File: src/rtl/pam4_rx_demapper.sv
// pam4_rx_demapper
//   Receive-side Gray PAM4 demapper. Slices a signed channel sample into one
//   of four levels using three thresholds, maps the level back to its 2-bit
//   Gray symbol, buffers symbols in a small FIFO and serializes them MSB
//   first onto a ready/valid bit stream.
//
// Ports
//   clk, rstn         clock, synchronous active-low reset
//   sample_in         signed channel sample (SAMPLE_W bits)
//   sample_in_valid   sample qualifier, no backpressure
//   bit_out           serialized data bit (registered)
//   bit_out_valid     bit_out qualifier (registered)
//   bit_out_ready     downstream accepts bit_out
//   fifo_level        symbols currently buffered (hold register excluded)
//   overflow          sticky: a symbol was dropped on a full FIFO
//   hist_clr          clears the level histogram       (PAM4_RX_LEVEL_HIST_EN)
//   hist_cnt0..3      saturating per-level counters    (PAM4_RX_LEVEL_HIST_EN)
//
// Optional feature macro: PAM4_RX_LEVEL_HIST_EN (level histogram counters).
module pam4_rx_demapper #(
  parameter int SAMPLE_W = 8,
  parameter int TH_LO    = -64,
  parameter int TH_MID   = 0,
  parameter int TH_HI    = 64,
  parameter int DEPTH    = 4
`ifdef PAM4_RX_LEVEL_HIST_EN
  , parameter int CNT_W  = 16
`endif
) (
  input  logic                       clk,
  input  logic                       rstn,
  input  logic signed [SAMPLE_W-1:0] sample_in,
  input  logic                       sample_in_valid,
  output logic                       bit_out,
  output logic                       bit_out_valid,
  input  logic                       bit_out_ready,
`ifdef PAM4_RX_LEVEL_HIST_EN
  input  logic                       hist_clr,
  output logic [CNT_W-1:0]           hist_cnt0,
  output logic [CNT_W-1:0]           hist_cnt1,
  output logic [CNT_W-1:0]           hist_cnt2,
  output logic [CNT_W-1:0]           hist_cnt3,
`endif
  output logic [$clog2(DEPTH):0]     fifo_level,
  output logic                       overflow
);

  localparam int AW = $clog2(DEPTH);
  localparam logic signed [SAMPLE_W-1:0] TH_LO_S  = SAMPLE_W'(TH_LO);
  localparam logic signed [SAMPLE_W-1:0] TH_MID_S = SAMPLE_W'(TH_MID);
  localparam logic signed [SAMPLE_W-1:0] TH_HI_S  = SAMPLE_W'(TH_HI);

  typedef enum logic [1:0] {IDLE, BIT_HI, BIT_LO} state_e;

  // Slicer: a sample equal to a threshold lands on the upper level.
  logic [1:0] lvl, sym;
  always_comb begin
    lvl = 2'd0;
    if (sample_in >= TH_HI_S)       lvl = 2'd3;
    else if (sample_in >= TH_MID_S) lvl = 2'd2;
    else if (sample_in >= TH_LO_S)  lvl = 2'd1;
    case (lvl)
      2'd0:    sym = 2'b00;
      2'd1:    sym = 2'b01;
      2'd2:    sym = 2'b11;
      default: sym = 2'b10;
    endcase
  end

  // Symbol FIFO
  logic [1:0]    mem_q [DEPTH];
  logic [AW-1:0] wr_ptr_q, wr_ptr_d, rd_ptr_q, rd_ptr_d;
  logic [AW:0]   cnt_q, cnt_d;
  logic          ovf_q, ovf_d;
  logic          empty, full, pop, push;
  state_e        state_q;
  logic          lsb_q, bit_out_q, vld_q;

  assign empty = (cnt_q == '0);
  assign full  = (cnt_q == (AW+1)'(DEPTH));
  // Pop from IDLE, or back-to-back when the LSB of the current symbol is taken.
  assign pop   = !empty && ((state_q == IDLE) || (state_q == BIT_LO && bit_out_ready));
  // A pop on the same edge frees a slot, so a full FIFO can still accept.
  assign push  = sample_in_valid && (!full || pop);

  always_comb begin
    wr_ptr_d = wr_ptr_q + AW'(push);
    rd_ptr_d = rd_ptr_q + AW'(pop);
    cnt_d    = cnt_q + (AW+1)'(push) - (AW+1)'(pop);
    ovf_d    = ovf_q | (sample_in_valid & !push);
  end

  always_ff @(posedge clk) begin
    if (!rstn) begin
      wr_ptr_q <= '0;
      rd_ptr_q <= '0;
      cnt_q    <= '0;
      ovf_q    <= 1'b0;
    end else begin
      wr_ptr_q <= wr_ptr_d;
      rd_ptr_q <= rd_ptr_d;
      cnt_q    <= cnt_d;
      ovf_q    <= ovf_d;
    end
  end

  always_ff @(posedge clk) begin
    if (push) mem_q[wr_ptr_q] <= sym;
  end

  // Serializer: MSB goes straight to bit_out on pop, only the LSB is held.
  always_ff @(posedge clk) begin
    if (!rstn) begin
      state_q   <= IDLE;
      lsb_q     <= 1'b0;
      bit_out_q <= 1'b0;
      vld_q     <= 1'b0;
    end else begin
      case (state_q)
        IDLE: if (pop) begin
          lsb_q     <= mem_q[rd_ptr_q][0];
          bit_out_q <= mem_q[rd_ptr_q][1];
          vld_q     <= 1'b1;
          state_q   <= BIT_HI;
        end
        BIT_HI: if (bit_out_ready) begin
          bit_out_q <= lsb_q;
          state_q   <= BIT_LO;
        end
        BIT_LO: if (bit_out_ready) begin
          if (pop) begin
            lsb_q     <= mem_q[rd_ptr_q][0];
            bit_out_q <= mem_q[rd_ptr_q][1];
            state_q   <= BIT_HI;
          end else begin
            bit_out_q <= 1'b0;
            vld_q     <= 1'b0;
            state_q   <= IDLE;
          end
        end
        default: begin
          bit_out_q <= 1'b0;
          vld_q     <= 1'b0;
          state_q   <= IDLE;
        end
      endcase
    end
  end

  assign bit_out       = bit_out_q;
  assign bit_out_valid = vld_q;
  assign fifo_level    = cnt_q;
  assign overflow      = ovf_q;

`ifdef PAM4_RX_LEVEL_HIST_EN
  // Counts every valid sample, including those dropped on overflow.
  logic [CNT_W-1:0] hist_q [4];
  logic [CNT_W-1:0] hist_d [4];

  always_comb begin
    for (int i = 0; i < 4; i++) begin
      hist_d[i] = hist_q[i];
      if (hist_clr)
        hist_d[i] = '0;
      else if (sample_in_valid && lvl == 2'(i) && hist_q[i] != '1)
        hist_d[i] = hist_q[i] + CNT_W'(1);
    end
  end

  always_ff @(posedge clk) begin
    for (int i = 0; i < 4; i++) begin
      if (!rstn) hist_q[i] <= '0;
      else       hist_q[i] <= hist_d[i];
    end
  end

  assign hist_cnt0 = hist_q[0];
  assign hist_cnt1 = hist_q[1];
  assign hist_cnt2 = hist_q[2];
  assign hist_cnt3 = hist_q[3];
`endif

endmodule

File: config.mk
export PLATFORM = ihp-sg13g2
export DESIGN_NAME = pam4_rx_demapper
export DESIGN_NICKNAME = d
export VERILOG_FILES = /design/src/rtl/pam4_rx_demapper.sv
export SDC_FILE = /design/constraint.sdc
export NUM_CORES = 1
export LEC_CHECK = 0
export ABC_AREA = 1
export BUFFER_PORTS_ARGS = -buffer_cell sg13g2_buf_2
export CAP_MARGIN = 10
export CORE_AREA = 18 18 81 84
export CTS_BUF_LIST = sg13g2_buf_16
export DETAILED_ROUTE_END_ITERATION = 7
export DIE_AREA = 0 0 99 102
export HOLD_SLACK_MARGIN = 0.15
export PLACE_DENSITY = 0.73
export RECOVER_POWER = 25
export SLEW_MARGIN = 20
export SYNTH_ARGS = -nofsm -noshare
export SYNTH_HDL_FRONTEND = slang
export SYNTH_SLANG_ARGS = --single-unit
File: constraint.sdc
create_clock -name clk -period 1.4 [get_ports clk]
set_input_delay 0.21 -clock clk [delete_from_list [all_inputs] [get_ports clk]]
set_output_delay 0.21 -clock clk [all_outputs]
set_load 0.02 [all_outputs]
# [Word level (Yosys, flattened, before mapping)]
# Memory sizes are Yosys's and may differ from the RTL's. A register that Yosys moved wholly into a read port is not among the register bits.
# Cells that the tools add are included.
[totals] reg_bits=13 mem_bits_rw=8 inputBits=12 output_inout_bits=6 elab_cells=67 mem_count=1
[classes] add_sub_neg=4 magnitude_cmp=3 n_eq_ne=9 mux=24 n_bitwise=3 n_reduce_logical=15
[mem_list] name="mem_q" words=4 width=2 read_ports=1 rd_ports_with_merged_regs=1 write_ports=1 line="71" rtl="logic [1:0] mem_q [DEPTH];"
[op_table] cell="1-bit two-way mux" count=13
[op_table] cell="2-bit two-way mux" count=6
[op_table] cell="2-bit case mux with 3 select lines" count=2
[op_table] cell="8-bit by 1-bit >= comparator with 1-bit output, second input constant" count=1
[op_table] cell="8-bit by 7-bit >= comparator with 1-bit output, second input constant" count=1
[op_table] cell="8-bit >= comparator, second input constant" count=1
[op_table] cell="2-bit inequality test, second input constant" count=4
[op_table] cell="1-bit case mux with 3 select lines" count=2
[op_table] cell="2-bit by 1-bit adder with 2-bit output" count=2
[op_table] cell="2-bit by 1-bit equality test with 1-bit output, second input constant" count=2
[op_table] cell="2-bit equality test, second input constant" count=2
[op_table] cell="2-bit logical NOT" count=2
[op_table] cell="4-bit AND reduction" count=1
[op_table] cell="3-bit by 1-bit adder with 3-bit output" count=1
[op_table] cell="3-bit equality test, second input constant" count=1
[op_table] cell="1-bit logical AND" count=3
[op_table] cell="1-bit logical NOT" count=3
[op_table] cell="3-bit logical NOT" count=1
[op_table] cell="3-bit AND reduction" count=1
[op_table] cell="3-bit by 1-bit subtractor with 3-bit output" count=1
[op_table] cell="1-bit logical OR" count=2
[op_table] cell="1-bit case mux with 2 select lines" count=1
[op_table] cell="2-bit AND reduction" count=1
[op_table] cell="2-bit nonzero test" count=1
[op_table] cell="other kinds (3)" count=3

# [Longest topological paths before layout]
[depth] word_depth=9 ltp_mapped=10 depth_no_buf=10

# [Worst setup path before layout]
# Ideal clock, no wire load.
[synth_timing] path_kind="register -> register" from="register cnt_q[0], in the netlist fifo_level[0]" to="register cnt_q[1], in the netlist fifo_level[1]" setup_time_ps=122 arrival_time_ps=916 required_ps=1278 path_slack_ps=362 stages_incl_launch_ff=9 path_buffers=0 period_less_slack_ps=1038 path_cell_list="dfrbpq_1 > inv_4 > nand3_1 > nand2_2 > inv_2 > o21ai_1 > nand2_2 > xnor2_1 > nor2_1"
[synth_via] elab_chain_len=7 elab_cells_between_ends=9 cone_classes="add/sub: 2; eq/ne: 1; reduce/logical: 6"
[synth_rtl] item="start: declaration" line="73" rtl="logic [AW:0] cnt_q, cnt_d;"
[synth_rtl] item="start signal: assignment" line="102" rtl="cnt_q <= cnt_d;"
[synth_rtl] item="3-bit logical NOT" line="79" rtl="assign empty = (cnt_q == '0);"
[synth_rtl] item="1-bit logical NOT" line="82" rtl="assign pop = !empty && ((state_q == IDLE) || (state_q == BIT_LO && bit_out_ready));"
[synth_rtl] item="1-bit logical AND" line="82"
[synth_rtl] item="1-bit logical OR" line="84" rtl="assign push = sample_in_valid && (!full || pop);"
[synth_rtl] item="1-bit logical AND" line="84"
[synth_rtl] item="3-bit by 1-bit adder with 3-bit output" line="89" rtl="cnt_d = cnt_q + (AW+1)'(push) - (AW+1)'(pop);"
[synth_rtl] item="3-bit by 1-bit subtractor with 3-bit output (*)" line="89"
# Mark *: on every way between the ends. The rest lies on a longest branch, timed or not.
# A chain may end at the register's enable or synchronous reset.

# [Worst setup path after layout]
# Same ends and word-level chain as after synthesis.

==> results.ini <==
[grt]
overflow = 0
grt_pass1_vias = 909
grt_usage = 0.0461
grt_pass1_wl_mm = 5.12
antenna_found_initial = 0
grt_max_degree = 9

[clock_network]
cts_root_buffer = buf_16
worstSkewPairLatency_ns = 0.13
clockBufferDepth = 2
cts_tree = done
cts_resized = 0
clock_sinks = 21
cts_inserted_buffers = 5
htree_levels = 2
postCtsSetupBuffers = 0
cts_hold_buf = 0
clk_pin_slew_ns = 0.02

[drt]
drtPass1Iterations = 4
vias = 863
wl_mm = 2.97
post_drt_wl_per_cell_microns = 17.6
drtIter0Drc = 60
drtAntennaViolNets = 0
vias_per_cell = 5.11
drc = 0

[yosys]
synthCells = 129
synth_top_area_frac = 0.530
synthTopCellsByArea = dfrbpq_1, nand2_1, a21oi_1, o21ai_1, nor2_1
synth_area_leader_cell = dfrbpq_1
ys_types = 19
ys_seq_elements = 21
synth_area_per_cell_sq_um = 15.0
synth_ff_type = dfrbpq_1
ys_top_cells_by_count = dfrbpq_1, nand2_1, inv_1
synth_area_sq_um = 1940
synth-seq-area-share = 0.530
yosysWarnings = 1

[timing]
holdWs_ns = 0.255
period_needed_ns = 1.15
fmax_mhz = 871
clock_skew_ns = 0.000681
worst_pin_slew_ns = 0.203
timing.final.hold_violations = 0
period_share = 0.820
relSlewSlack = 0.919
setup_viol = 0
rsz0062_at_grt = no
slew_violations = 0
setup_ws_ns = 0.252
drv_fanout = 0
final.setup.tns_ns = 0

[status]
status = finished clean

[min_path]
hold_class = primary input to flip-flop

[floorplanning]
die_h_microns = 102
ios = 18
die_area_sq_um = 10100
die_w_microns = 99
floorplan.initialDensity = 0.484
core-area_sq_um = 4010
taps = 0
fp-row-count = 17

[place]
io_buffers = 11
dp_slack_ns = 0.221
gp_congestion = 0.449
hpwl_mm = 2.34

[cells_and_area]
post-route-util = 0.605
drive_gt1_frac = 0.101
fillers = 224
nets = 180
area_delta_synth_final_pct = 25.0
antennaDiodeCount = 0

[pwr]
ir_worst_vdd_mv = 8.24
power_mw = 2.48
p_leak_nw = 111
pwr_density_cell_nw_per_um2 = 1020

[worst_setup_path]
crit_type = flip-flop to flip-flop
critPathCaptureType = flip-flop
cp_max_fo = 8
required_ns = 1.41
worstPathArrival_ns = 1.16
startpoint_type = flip-flop

[run]
drv_cap = 0

==> area by class of cell <==
type / count / area, sq um / share of cell area
tie cells: 21 / 152 / 0.0629
inverters: 19 / 122 / 0.0501
flip-flops and latches: 21 / 1030 / 0.424
clock inverters: 3 / 16.3 / 0.00674
repair buffers: 12 / 96.2 / 0.0397
multi-input cells: 88 / 782 / 0.323
clock buffers: 5 / 227 / 0.0936
==> through the flow <==
step | instances | instance area [sq um]
after CTS | 169 | 2430
after global routing | 169 | 2420
after global placement | 161 | 2190
final | 169 | 2420
after detailed placement | 161 | 2190
after floorplan | 149 | 2080
==> routing by layer <==
layer   global-route usage  wire [microns]
Metal5                   0               0
Metal4                   0              68
Metal3              0.0639            1140
Metal2               0.127            1770
==> sequential cells by signal (all words and copies together) (netlist names) <==
register       count
bit_out            1
bit_out_valid      1
fifo_level         3
lsb_q              1
mem_q              8
overflow           1
rd_ptr_q           2
state_q            2
wr_ptr_q           2
==> cell usage in the layout (no fill, tap or decap), drive strengths merged <==
| cell | netlist | layout |
|---|---|---|
| nor2 | 13 | 13 |
| nand2 | 24 | 24 |
| xnor2 | 3 | 3 |
| nand2b | 1 | 1 |
| a21oi | 12 | 12 |
| a21o | 1 | 1 |
| tiehi | 1 | 21 |
| nand3b | 2 | 2 |
| nor3 | 8 | 8 |
| buf | 0 | 17 |
| o21ai | 12 | 12 |
| a221oi | 2 | 2 |
| nand3 | 6 | 6 |
| nand4 | 1 | 1 |
| nor2b | 3 | 3 |
| inv | 19 | 22 |
| dfrbpq | 21 | 21 |
==> path summary, 6_finish.rpt <==
path                                                  to  slack, ns                startpoint  depth (start not counted)
worst min-delay path            fifo_level[2]$_SDFF_PN0_       0.25                      rstn                          3
worst max register to register  fifo_level[1]$_SDFF_PN0_       0.25  fifo_level[0]$_SDFF_PN0_                          8
worst min register to register       overflow$_SDFF_PN0_       0.29       overflow$_SDFF_PN0_                          2
worst max-delay path            fifo_level[1]$_SDFF_PN0_       0.25  fifo_level[0]$_SDFF_PN0_                          8
==> worst max-delay path, stage by stage, from the launching register on <==
cell and delay [ns]:
dfrbpq_1 0.23, inv_4 0.04, nand3_1 0.17, nand2_2 0.14
inv_2 0.07, o21ai_1 0.15, nand2_2 0.08, xnor2_1 0.10
nor2_1 0.05
==> where the power goes <==
part	internal (mW)	switching, mW
logic	0.221	0.351
clock network	0.526	0.190
registers	1.08	0.103
total	1.83	0.644
==> kinds of logic (layout without fill, tap and decap cells) <==
kind of cell / after synthesis / in the layout / share of synthesized area
other: 1 / 21 / 0.00374
and+or+nand+nor: 58 / 58 / 0.247
buffers and inverters: 19 / 39 / 0.0627
AOI/OAI and AO/OA: 27 / 27 / 0.134
DFF: 21 / 21 / 0.530
xor gates and xnor gates: 3 / 3 / 0.0225
Note: power is estimated with default switching activity, not from simulation.
